--- src/rtl/motor_ufeed_filter.sv ---
// Motor feedback-voltage averaging filter: optional settle discard, then 2^shift boxcar averaging.
// Optional spike rejection is compiled in with `define MOTOR_UFEED_SPIKE_REJECT_EN.
module motor_ufeed_filter #(
    parameter real TCQ = 0.1
) (
    input  logic        clk_i,
    input  logic        rst_n_i,
    input  logic [2:0]  motor_state_i,
    input  logic        filt_en_i,
    input  logic [2:0]  filt_shift_i,
    input  logic [7:0]  settle_cnt_i,
    input  logic        adc_valid_i,
    input  logic [15:0] adc_data_i,
    input  logic [15:0] spike_thre_i,
    output logic        motor_Ufeed_en_o,
    output logic [15:0] motor_Ufeed_o,
    output logic [15:0] spike_cnt_o
);

    localparam logic [1:0] IDLE   = 2'd0;
    localparam logic [1:0] SETTLE = 2'd1;
    localparam logic [1:0] ACC    = 2'd2;

    logic [1:0]  state_q;
    logic [2:0]  shift_q;
    logic [7:0]  settle_q;
    logic [7:0]  settle_cnt_q;
    logic [19:0] acc_q;
    logic [4:0]  cnt_q;
    logic [15:0] ufeed_q;
    logic        ufeed_en_q;

    logic        run;
    logic [15:0] sample;
    logic [19:0] sum;
    logic [4:0]  win_len;
    logic        win_done;

    // TCQ only matters to the surrounding register-delay modelling; it has no logic effect here.
    logic unused_tcq;
    assign unused_tcq = (TCQ >= 0.0);

    assign run      = filt_en_i && (motor_state_i != 3'd0);
    assign win_len  = 5'd1 << shift_q;
    assign win_done = (cnt_q + 5'd1) == win_len;
    // 16 x 16'hFFFF = 20'hFFFF0, so 20 bits never overflow.
    assign sum      = acc_q + {4'd0, sample};

`ifdef MOTOR_UFEED_SPIKE_REJECT_EN
    logic [15:0] last_q;
    logic        first_q;
    logic [15:0] spike_cnt_q;
    logic [15:0] diff;
    logic        reject;

    assign diff   = (adc_data_i > last_q) ? (adc_data_i - last_q) : (last_q - adc_data_i);
    assign reject = !first_q && (diff > spike_thre_i);
    assign sample = reject ? last_q : adc_data_i;

    always_ff @(posedge clk_i or negedge rst_n_i) begin
        if (!rst_n_i) begin
            last_q      <= 16'd0;
            first_q     <= 1'b1;
            spike_cnt_q <= 16'd0;
        end else if (!run || state_q == IDLE) begin
            first_q <= 1'b1;
        end else if (state_q == ACC && adc_valid_i) begin
            last_q  <= sample;
            first_q <= 1'b0;
            if (reject && spike_cnt_q != 16'hFFFF)
                spike_cnt_q <= spike_cnt_q + 16'd1;
        end
    end

    assign spike_cnt_o = spike_cnt_q;
`else
    logic unused_thre;
    assign unused_thre = ^spike_thre_i;
    assign sample      = adc_data_i;
    assign spike_cnt_o = 16'd0;
`endif

    always_ff @(posedge clk_i or negedge rst_n_i) begin
        if (!rst_n_i) begin
            state_q      <= IDLE;
            shift_q      <= 3'd0;
            settle_q     <= 8'd0;
            settle_cnt_q <= 8'd0;
            acc_q        <= 20'd0;
            cnt_q        <= 5'd0;
            ufeed_q      <= 16'd0;
            ufeed_en_q   <= 1'b0;
        end else begin
            ufeed_en_q <= 1'b0;
            // Disable wins over everything, including a window-completing sample.
            if (!run) begin
                state_q      <= IDLE;
                settle_cnt_q <= 8'd0;
                acc_q        <= 20'd0;
                cnt_q        <= 5'd0;
            end else begin
                case (state_q)
                    IDLE: begin
                        shift_q      <= (filt_shift_i > 3'd4) ? 3'd4 : filt_shift_i;
                        settle_q     <= settle_cnt_i;
                        settle_cnt_q <= 8'd0;
                        acc_q        <= 20'd0;
                        cnt_q        <= 5'd0;
                        state_q      <= (settle_cnt_i == 8'd0) ? ACC : SETTLE;
                    end
                    SETTLE: begin
                        if (adc_valid_i) begin
                            if (settle_cnt_q == settle_q - 8'd1)
                                state_q <= ACC;
                            else
                                settle_cnt_q <= settle_cnt_q + 8'd1;
                        end
                    end
                    ACC: begin
                        if (adc_valid_i) begin
                            if (win_done) begin
                                ufeed_q    <= 16'(sum >> shift_q);
                                ufeed_en_q <= 1'b1;
                                acc_q      <= 20'd0;
                                cnt_q      <= 5'd0;
                            end else begin
                                acc_q <= sum;
                                cnt_q <= cnt_q + 5'd1;
                            end
                        end
                    end
                    default: state_q <= IDLE;
                endcase
            end
        end
    end

    assign motor_Ufeed_en_o = ufeed_en_q;
    assign motor_Ufeed_o    = ufeed_q;

endmodule

--- config.mk ---
export PLATFORM = ihp-sg13g2
export DESIGN_NAME = motor_ufeed_filter
export DESIGN_NICKNAME = d
export VERILOG_FILES = /design/src/rtl/motor_ufeed_filter.sv
export SDC_FILE = /design/constraint.sdc
export NUM_CORES = 1
export LEC_CHECK = 0
export BUFFER_PORTS_ARGS = -buffer_cell sg13g2_buf_2
export CAP_MARGIN = 20
export CORE_AREA = 22 22 169 172
export CTS_CLUSTER_SIZE = 5
export DETAILED_ROUTE_END_ITERATION = 10
export DIE_AREA = 0 0 191 194
export PLACE_DENSITY = 0.65
export SETUP_SLACK_MARGIN = 0.3
export SLEW_MARGIN = 40
export SYNTH_ARGS = -nofsm -noshare
export SYNTH_HDL_FRONTEND = slang
export SYNTH_SLANG_ARGS = --single-unit
--- constraint.sdc ---
create_clock -name clk_i -period 2.4 [get_ports clk_i]
set_clock_uncertainty 0.2 [all_clocks]
set_input_delay 0.48 -clock clk_i [delete_from_list [all_inputs] [get_ports clk_i]]
set_output_delay 0.48 -clock clk_i [all_outputs]
set_load 0.02 [all_outputs]
==> results.json, run 1 <==
{
  "tightest_slew_ns": 0.338,
  "r2r_end": "motor_Ufeed_o[13]",
  "wl_per_cell_um": 24.2,
  "drt-pass1-iter-count": 4,
  "nets": 905,
  "clock_path_buffers": 2,
  "area.growth.synth_to_final_pct": 20.7,
  "totalNegativeSetupSlack_ns": -0.00214,
  "n_antenna_cell": 0,
  "nWellTaps": 0,
  "drive_gt1_frac": 0.153,
  "core_mm2": 0.0217,
  "gp_congestion": 0.546,
  "grt_pass1_vias": 5209,
  "hp-class": "reg -> reg",
  "drtAntennaViolNets": 0,
  "reg2reg_depth": 16,
  "dpl.hpwl_um": 15900,
  "yosys_register_bits": 63,
  "antenna_found_initial": 0,
  "tritoncts": "done",
  "cts_root_buf": "buf_8",
  "io_buffers": 50,
  "fmax_ghz": 0.416,
  "drt-initial-drc-count": 365,
  "min_period_ns": 2.40,
  "fp.dieW_um": 191,
  "min_period_over_period": 1.00,
  "startpoint": "adc_data_i[9]",
  "dieArea_mm2": 0.0371,
  "grt_max_degree": 17,
  "arrival_ns": 2.37,
  "power_leakage_nw": 695,
  "cts_inserted_buffers": 17,
  "crit_chain": "buf_2 -> xor2_1 -> and2_1 -> and3_1 -> a221oi_1 -> buf_2 -> nand3_1 -> buf_2 -> buf_1 -> and2_1 -> a221oi_1 -> nor4_2 -> buf_2 -> buf_1 -> mux2_1 -> a221oi_1 -> o21ai_1",
  "cpLargestDelayFamily": "buffers and inverters",
  "min-delay-start": "motor_Ufeed_o[0]",
  "cts_max_level": 4,
  "drv_fanout": 1,
  "cap_violations": 0,
  "grt.overflow.total": 0,
  "yosysWarningCount": 1,
  "track_usage": 0.0754,
  "cp_slowest_cell": "a221oi_1",
  "yosysSeqAreaShare": 0.322,
  "final_area_mm2": 0.0116,
  "synth.avg_cell_area_um2": 14.0,
  "clkSlewWorstSetupHoldPaths_ns": 0.03,
  "holdWs_ns": 0.0799,
  "initial_utilization": 0.443,
  "via_per_inst": 6.24,
  "hold_violations": 0,
  "drt_wl_total_um": 20700,
  "synth_cells": 687,
  "grt_pass1_wl_um": 32300,
  "rsz0062_at_grt": "yes",
  "drcViolationCount": 0,
  "clock_sink_count": 63,
  "max_stage_delay_ns": 0.20,
  "violations": "max-fanout violations, negative setup slack",
  "insertion_delay_ns": 0.29,
  "worst_setup_path_end_kind": "flip-flop",
  "critPathBufInv": 6,
  "netlist_area_mm2": 0.00959,
  "ctsHoldBuffers": 0,
  "die_h_um": 194,
  "synth_top_flop_cell": "dfrbpq_1",
  "relSlewSlack": 0.865,
  "crit_top_cell": "buf_2",
  "path_class": "in -> reg",
  "crit_path_end": "motor_Ufeed_o[13]",
  "r2r-start": "acc_q[1]",
  "synth_cell_type_count": 38,
  "r2r_setup_slack_ns": 0.06,
  "finalMaxSlewViolations": 0,
  "peakVddDrop_v": 0.0134,
  "power_density_mw_per_mm2": 293,
  "vias": 5325,
  "cp_max_fo": 6,
  "num_io_pins": 83,
  "setup_ws_ns": -0.00214,
  "placed_area_mm2": 0.0103,
  "cp.depth": 17,
  "cp-start-kind": "input port",
  "run_status": "finished with violations",
  "power_w": 0.00339,
  "critPathRequiredTime_ns": 2.37,
  "rows": 39,
  "finalSetupViolCount": 1,
  "place_ws_ns": -0.398
}
layout by cell type (no fill, tap or decap), types with 21 or more instances in the layout:
| cell | n |
|---|---|
| a21oi_1 | 32 |
| nand2_1 | 65 |
| buf_1 | 137 |
| nor2_1 | 44 |
| inv_1 | 31 |
| xnor2_1 | 31 |
| nand3_1 | 21 |
| o21ai_1 | 77 |
| xor2_1 | 25 |
| dfrbpq_1 | 60 |
| buf_2 | 69 |
kinds of logic after synthesis:
kind of cell | share of synthesized area
XOR/XNOR | 0.0848
buffers and inverters | 0.108
other | 0.000757
multiplexers | 0.0698
AND/OR/NAND/NOR | 0.245
AO/OA/AOI/OAI | 0.170
flip-flops | 0.322
worst min path at each step:
stage	endpoint	slack [ns]	cells past startpoint
6_report	motor_Ufeed_o[0]	0.08	2
5_1_grt	motor_Ufeed_o[0]	0.10	2
4_1_cts	motor_Ufeed_o[1]	0.09	2
3_5_place_dp	motor_Ufeed_o[1]	0.08	2
3_3_place_gp	motor_Ufeed_o[0]	0.07	2
2_1_floorplan	cnt_q[4]	0.07	2
worst reg2reg max path, stage by stage (launching register included):
cell and delay [ns]:
dfrbpq_2 0.18, a22oi_1 0.11, o21ai_1 0.13, a21o_1 0.13
a221oi_1 0.12, buf_2 0.13, nand3_1 0.12, buf_2 0.13
buf_1 0.07, and2_1 0.07, a221oi_1 0.20, nor4_2 0.08
buf_2 0.12, buf_1 0.08, mux2_1 0.11, a221oi_1 0.16
o21ai_1 0.09
flip-flops by register name, summed over array words and instances (netlist names):
register and cells:
motor_Ufeed_en_o 1, settle_q 8, acc_q 20, shift_q 3, motor_Ufeed_o 16, cnt_q 5, state_q 2, settle_cnt_q 8
metal layers:
metal / up-vias / routed length, um / track usage
Metal5: - / 6 / 0
Metal4: 2 / 1060 / 0.000989
Metal3: 215 / 9030 / 0.117
Metal2: 2380 / 10600 / 0.194
Metal1: 2728 / - / -
where the power goes:
part / internal (W) / switching, W
Combinational: 0.000229 / 0.000264
Sequential: 0.00149 / 0.0000330
Clock: 0.000997 / 0.000380
Total: 0.00271 / 0.000677
metrics by stage:
| stage | util | cells |
|---|---|---|
| 2_1_floorplan | - | 702 |
| 3_3_place_gp | 0.474 | 795 |
| 3_5_place_dp | 0.474 | 795 |
| 4_1_cts | 0.525 | 837 |
| 5_1_grt | 0.534 | 854 |
| 6_report | 0.534 | 854 |
area by class of cell:
class	count	area, um2
repair buffers	213	1830
flip-flops and latches	63	3090
fillers	1264	10100
multi-input cells	510	5580
inverters	34	192
clock buffers	17	749
tie cells	16	116
clock inverters	1	5.44
Yosys cell counts (16+ instances only):
| cell | number | share of area |
|---|---|---|
| o21ai_1 | 77 | 0.073 |
| nand2_1 | 69 | 0.052 |
| dfrbpq_1 | 63 | 0.32 |
| nor2_1 | 51 | 0.039 |
| buf_1 | 50 | 0.038 |
| a21oi_1 | 37 | 0.035 |
| inv_1 | 31 | 0.018 |
| xnor2_1 | 31 | 0.047 |
| xor2_1 | 25 | 0.038 |
| nand3_1 | 21 | 0.020 |
| nand2b_1 | 19 | 0.018 |
| mux2_1 | 18 | 0.034 |
| a22oi_1 | 17 | 0.019 |
| nor4_1 | 17 | 0.019 |
| or2_1 | 17 | 0.016 |
| nor3_1 | 16 | 0.015 |
what timing repair did:
item	in CTS	in global routing
hold endpoints to repair	0	0
resized for setup	23	21
endpoints found under the setup margin	25	36
pin swaps	32	36
setup buffers	24	17
Power figures use the tool's default switching activity.
==> inputs of run 2 (changes only) <==
--- a/config.mk
+++ b/config.mk
@@ -13,3 +13,3 @@
 export DIE_AREA = 0 0 191 194
-export PLACE_DENSITY = 0.65
+export PLACE_DENSITY_LB_ADDON = 0.12
 export SETUP_SLACK_MARGIN = 0.3
--- a/constraint.sdc
+++ b/constraint.sdc
@@ -4,2 +4,2 @@
 set_output_delay 0.48 -clock clk_i [all_outputs]
-set_load 0.02 [all_outputs]
+set_load 0.01 [all_outputs]
==> results.json, run 2 (same netlist as run 1, synthesis figures left out) <==
{
  "grt_pass1_vias": 5276,
  "wl_metal2_um": 10600,
  "worst_setup_path_end_kind": "flip-flop",
  "final_area_mm2": 0.0117,
  "startpoint": "adc_data_i[0]",
  "violations": "max-fanout violations, negative setup slack",
  "num_io_pins": 83,
  "cts_inserted_buffers": 17,
  "critPathRequiredTime_ns": 2.37,
  "track_usage": 0.0754,
  "via_per_inst": 6.09,
  "rows": 39,
  "gp_congestion": 0.522,
  "arrival_ns": 2.38,
  "insertion_delay_ns": 0.29,
  "clock_sink_count": 63,
  "crit_path_end": "motor_Ufeed_o[13]",
  "wl_metal4_um": 500,
  "r2r-start": "acc_q[5]",
  "drt_wl_total_um": 20500,
  "place_ws_ns": -0.316,
  "reg2reg_depth": 13,
  "path_class": "in -> reg",
  "finalSetupViolCount": 2,
  "min_period_over_period": 1.00,
  "die_h_um": 194,
  "peakVddDrop_v": 0.00759,
  "io_buffers": 50,
  "r2r_setup_slack_ns": 0.02,
  "dpl.hpwl_um": 16000,
  "hold_violations": 0,
  "totalNegativeSetupSlack_ns": -0.00831,
  "largest_reg_flops": 20,
  "drtAntennaViolNets": 0,
  "wl_per_cell_um": 24.0,
  "cp-start-kind": "input port",
  "n_antenna_cell": 0,
  "final_cell_mix": "134 x buf_1, 77 x o21ai_1, 68 x buf_2",
  "fmax_ghz": 0.415,
  "grt_pass1_wl_um": 32600,
  "r2r_end": "motor_Ufeed_o[13]",
  "drv_fanout": 1,
  "vias": 5205,
  "tightest_slew_ns": 0.346,
  "top_register": "acc_q",
  "core_mm2": 0.0217,
  "clock_path_buffers": 2,
  "antenna_found_initial": 0,
  "nets": 906,
  "ctsHoldBuffers": 0,
  "wl_metal3_um": 9390,
  "drt-pass1-iter-count": 4,
  "cts_root_buf": "buf_8",
  "fp.dieW_um": 191,
  "tritoncts": "done",
  "power_density_mw_per_mm2": 288,
  "placed_area_mm2": 0.0103,
  "power_leakage_nw": 684,
  "run_status": "finished with violations",
  "nWellTaps": 0,
  "grt.overflow.total": 0,
  "initial_utilization": 0.443,
  "drive_gt1_frac": 0.160,
  "drt-initial-drc-count": 235,
  "relSlewSlack": 0.862,
  "area.growth.synth_to_final_pct": 22.4,
  "finalMaxSlewViolations": 0,
  "hp-class": "reg -> reg",
  "cts_max_level": 4,
  "drcViolationCount": 0,
  "dieArea_mm2": 0.0371,
  "clkSlewWorstSetupHoldPaths_ns": 0.03,
  "cap_violations": 0,
  "final_common_cell": "buf_1",
  "grt_max_degree": 17,
  "min_period_ns": 2.41,
  "cp_max_fo": 5,
  "setup_ws_ns": -0.00803,
  "rsz0062_at_grt": "yes"
}
==> run 2: changes by cell type in the layout (fill, tap and decap cells not counted), moves of 2 or more <==
cell | previous run | this run
and2_2 | 0 | 2
nand2_1 | 65 | 63
buf_1 | 137 | 134
nand2_2 | 5 | 7
buf_8 | 3 | 6
buf_16 | 19 | 22
and2_1 | 15 | 13
==> run 2: cell type report <==
| cell class | instances | area, um2 |
|---|---|---|
| Sequential cell | 63 | 3090 |
| Multi-Input combinational cell | 510 | 5590 |
| Clock inverter | 1 | 5.44 |
| Fill cell | 1282 | 9910 |
| Inverter | 34 | 192 |
| Timing Repair Buffer | 214 | 1990 |
| Clock buffer | 17 | 749 |
| Tie cell | 16 | 116 |
==> run 2: metrics by stage <==
step / hold slack (ns) / power [W] / cells / utilization
final: 0.0832 / 0.00338 / 855 / 0.542
after global placement: 0.0708 / 0.00197 / 801 / 0.476
after CTS: 0.0855 / 0.00338 / 840 / 0.526
after floorplan: 0.0725 / 0.00186 / 702 / -
after global routing: 0.105 / 0.00350 / 855 / 0.542
after detailed placement: 0.0777 / 0.00198 / 801 / 0.476
==> run 2: how the worst min path moves through the flow <==
stage	start	endpoint	slack [ns]	cells past startpoint
CTS	motor_Ufeed_o[0]	motor_Ufeed_o[0]	0.09	2
global route	motor_Ufeed_o[0]	motor_Ufeed_o[0]	0.10	2
floorplan	cnt_q[4]	cnt_q[4]	0.07	2
detailed placement	motor_Ufeed_o[0]	motor_Ufeed_o[0]	0.08	2
global placement	motor_Ufeed_o[0]	motor_Ufeed_o[0]	0.07	2
finish	motor_Ufeed_o[0]	motor_Ufeed_o[0]	0.08	2
==> run 2: power by group <==
group	switching, W	internal (W)
Clock	0.000386	0.000996
Sequential	0.0000301	0.00148
Combinational	0.000253	0.000236
==> run 2: critical path, stage by stage <==
cell      delay, ns
buf_16         0.06
a22oi_1        0.10
o21ai_1        0.12
a21o_1         0.14
a221oi_1       0.12
buf_2          0.13
nand3_1        0.16
a221oi_1       0.21
buf_2          0.16
a21o_2         0.16
xnor2_1        0.12
mux2_1         0.15
a221oi_1       0.18
o21ai_1        0.08
==> run 2: what timing repair did <==
action / CTS / global route
pin swaps: 18 / 27
endpoints found under the hold margin: 0 / 0
setup buffers: 21 / 15
resized for setup: 25 / 34
setup endpoints to repair: 22 / 33
==> run 2: metal layers <==
layer | share of wire | vias to the layer above | track usage
Metal5 | 0 | - | 0
Metal4 | 0.024 | 0 | 0
Metal3 | 0.46 | 88 | 0.124
Metal2 | 0.52 | 2386 | 0.185
Metal1 | - | 2731 | -
==> inputs of run 3 (changes only) <==
- CELL_PAD_IN_SITES_DETAIL_PLACEMENT: not set -> 1
- CELL_PAD_IN_SITES_GLOBAL_PLACEMENT: not set -> 1
- CORE_AREA: 22 22 169 172 -> 22 22 175 178
- DIE_AREA: 0 0 191 194 -> 0 0 197 200
==> results.json, run 3 (same netlist as run 1, synthesis figures left out) <==
{
  "cp-start-kind": "input port",
  "drv_fanout": 1,
  "power_density_mw_per_mm2": 291,
  "run_status": "finished with violations",
  "final_util": 0.492,
  "via_per_inst": 6.23,
  "r2r-start": "acc_q[6]",
  "cts_inserted_buffers": 17,
  "fmax_ghz": 0.409,
  "num_io_pins": 83,
  "tightest_slew_ns": 0.429,
  "io_buffers": 50,
  "nWellTaps": 0,
  "rsz0062_at_grt": "yes",
  "drt-pass1-iter-count": 4,
  "hold_violations": 0,
  "nets": 910,
  "drtAntennaViolNets": 0,
  "top_register": "acc_q",
  "relSlewSlack": 0.829,
  "clock_sink_count": 63,
  "drt_wl_total_um": 22800,
  "power_leakage_nw": 736,
  "track_usage": 0.0766,
  "n_antenna_cell": 0,
  "min_period_over_period": 1.02,
  "fp.dieW_um": 197,
  "min_period_ns": 2.45,
  "insertion_delay_ns": 0.30,
  "crit_path_end": "motor_Ufeed_o[8]",
  "drt-initial-drc-count": 220,
  "clkSlewWorstSetupHoldPaths_ns": 0.03,
  "finalMaxSlewViolations": 0,
  "cts_root_buf": "buf_8",
  "largest_reg_flops": 20,
  "cts_max_level": 4,
  "setup_ws_ns": -0.0463,
  "wl_per_cell_um": 26.5,
  "final_cell_mix": "137 x buf_1, 77 x o21ai_1, 71 x buf_2",
  "drive_gt1_frac": 0.166,
  "rows": 41,
  "initial_utilization": 0.405,
  "gp_congestion": 0.534,
  "path_class": "in -> reg",
  "dieArea_mm2": 0.0394,
  "peakVddDrop_v": 0.00663,
  "antenna_found_initial": 0,
  "clock_path_buffers": 2,
  "cap_violations": 0,
  "grt.overflow.total": 0,
  "die_h_um": 200,
  "grt_max_degree": 17,
  "tritoncts": "done",
  "grt_pass1_vias": 5429,
  "startpoint": "adc_data_i[7]",
  "r2r_end": "motor_Ufeed_o[8]",
  "totalNegativeSetupSlack_ns": -0.143,
  "grt_pass1_wl_um": 34900,
  "dpl.hpwl_um": 18200,
  "finalSetupViolCount": 5,
  "worst_setup_path_end_kind": "flip-flop",
  "final_common_cell": "buf_1",
  "cp_max_fo": 4,
  "r2r_setup_slack_ns": 0,
  "drcViolationCount": 0,
  "vias": 5350,
  "reg2reg_depth": 16,
  "critPathRequiredTime_ns": 2.37,
  "core_mm2": 0.0237,
  "area.growth.synth_to_final_pct": 21.3,
  "hold_path_depth": 2,
  "arrival_ns": 2.42,
  "violations": "max-fanout violations, negative setup slack",
  "hp-class": "reg -> reg"
}
run 3: changes by cell type in the layout (fill, tap and decap cells not counted), sizes merged:
cell / change
buf: +4
run 3: final cells by class:
type,instances,area (um2)
Timing Repair Buffer,218,1870
Inverter,34,191
Clock buffer,17,749
Clock inverter,1,5.44
Tie cell,16,116
Fill cell,1691,12000
Sequential cell,63,3100
Multi-Input combinational cell,510,5610
run 3: worst min path at each step:
stage	slack, ns	startpoint	to
3_5_place_dp	0.08	motor_Ufeed_o[1]	motor_Ufeed_o[1]
2_1_floorplan	0.07	cnt_q[4]	cnt_q[4]
5_1_grt	0.11	motor_Ufeed_o[4]	motor_Ufeed_o[4]
4_1_cts	0.09	motor_Ufeed_o[1]	motor_Ufeed_o[1]
6_report	0.09	motor_Ufeed_o[6]	motor_Ufeed_o[6]
3_3_place_gp	0.07	motor_Ufeed_o[0]	motor_Ufeed_o[0]
run 3: per-stage QoR:
step	worst slack [ns]	hold slack, ns	area (um2)	std cells	total power, W
floorplan	-0.0614	0.0725	9740	702	0.00186
CTS	-0.00545	0.0924	11300	830	0.00339
finish	-0.0463	0.0911	11600	859	0.00339
global route	-0.190	0.112	11600	859	0.00351
detailed placement	-0.340	0.0841	10300	800	0.00199
global placement	-0.289	0.0733	10300	800	0.00197
run 3: what timing repair did:
item / 4_1_cts / 5_1_grt
resized for setup: 28 / 32
endpoints found under the setup margin: 25 / 32
hold buffers: 0 / 0
hold endpoints to repair: 0 / 0
setup buffers: 12 / 29
pin swaps: 26 / 37
cloned: 0 / 0
run 3: where the power goes:
group          switching (W)  internal, W
clock network       0.000386     0.000997
registers          0.0000310      0.00149
logic               0.000261     0.000226
total               0.000678      0.00271
run 3: metal layers:
metal / part of all wire / vias to the layer above / GRT usage / routed length, um
Metal5: 0 / - / 0 / 0
Metal4: 0.020 / 0 / 0 / 455
Metal3: 0.44 / 88 / 0.121 / 10100
Metal2: 0.54 / 2519 / 0.193 / 12300
Metal1: - / 2743 / - / -
run 3: worst max-delay path, cell delays in order:
cell and delay [ns]:
buf_2 0.06, xnor2_1 0.11, nor4_2 0.18, and3_1 0.16, a221oi_1 0.08, buf_2 0.11
nand3_1 0.04, buf_2 0.09, buf_1 0.07, nand3_1 0.16, a22oi_1 0.15, buf_4 0.14
xnor2_1 0.18, mux4_1 0.25, buf_2 0.08, nand2_2 0.05, nand3_1 0.04
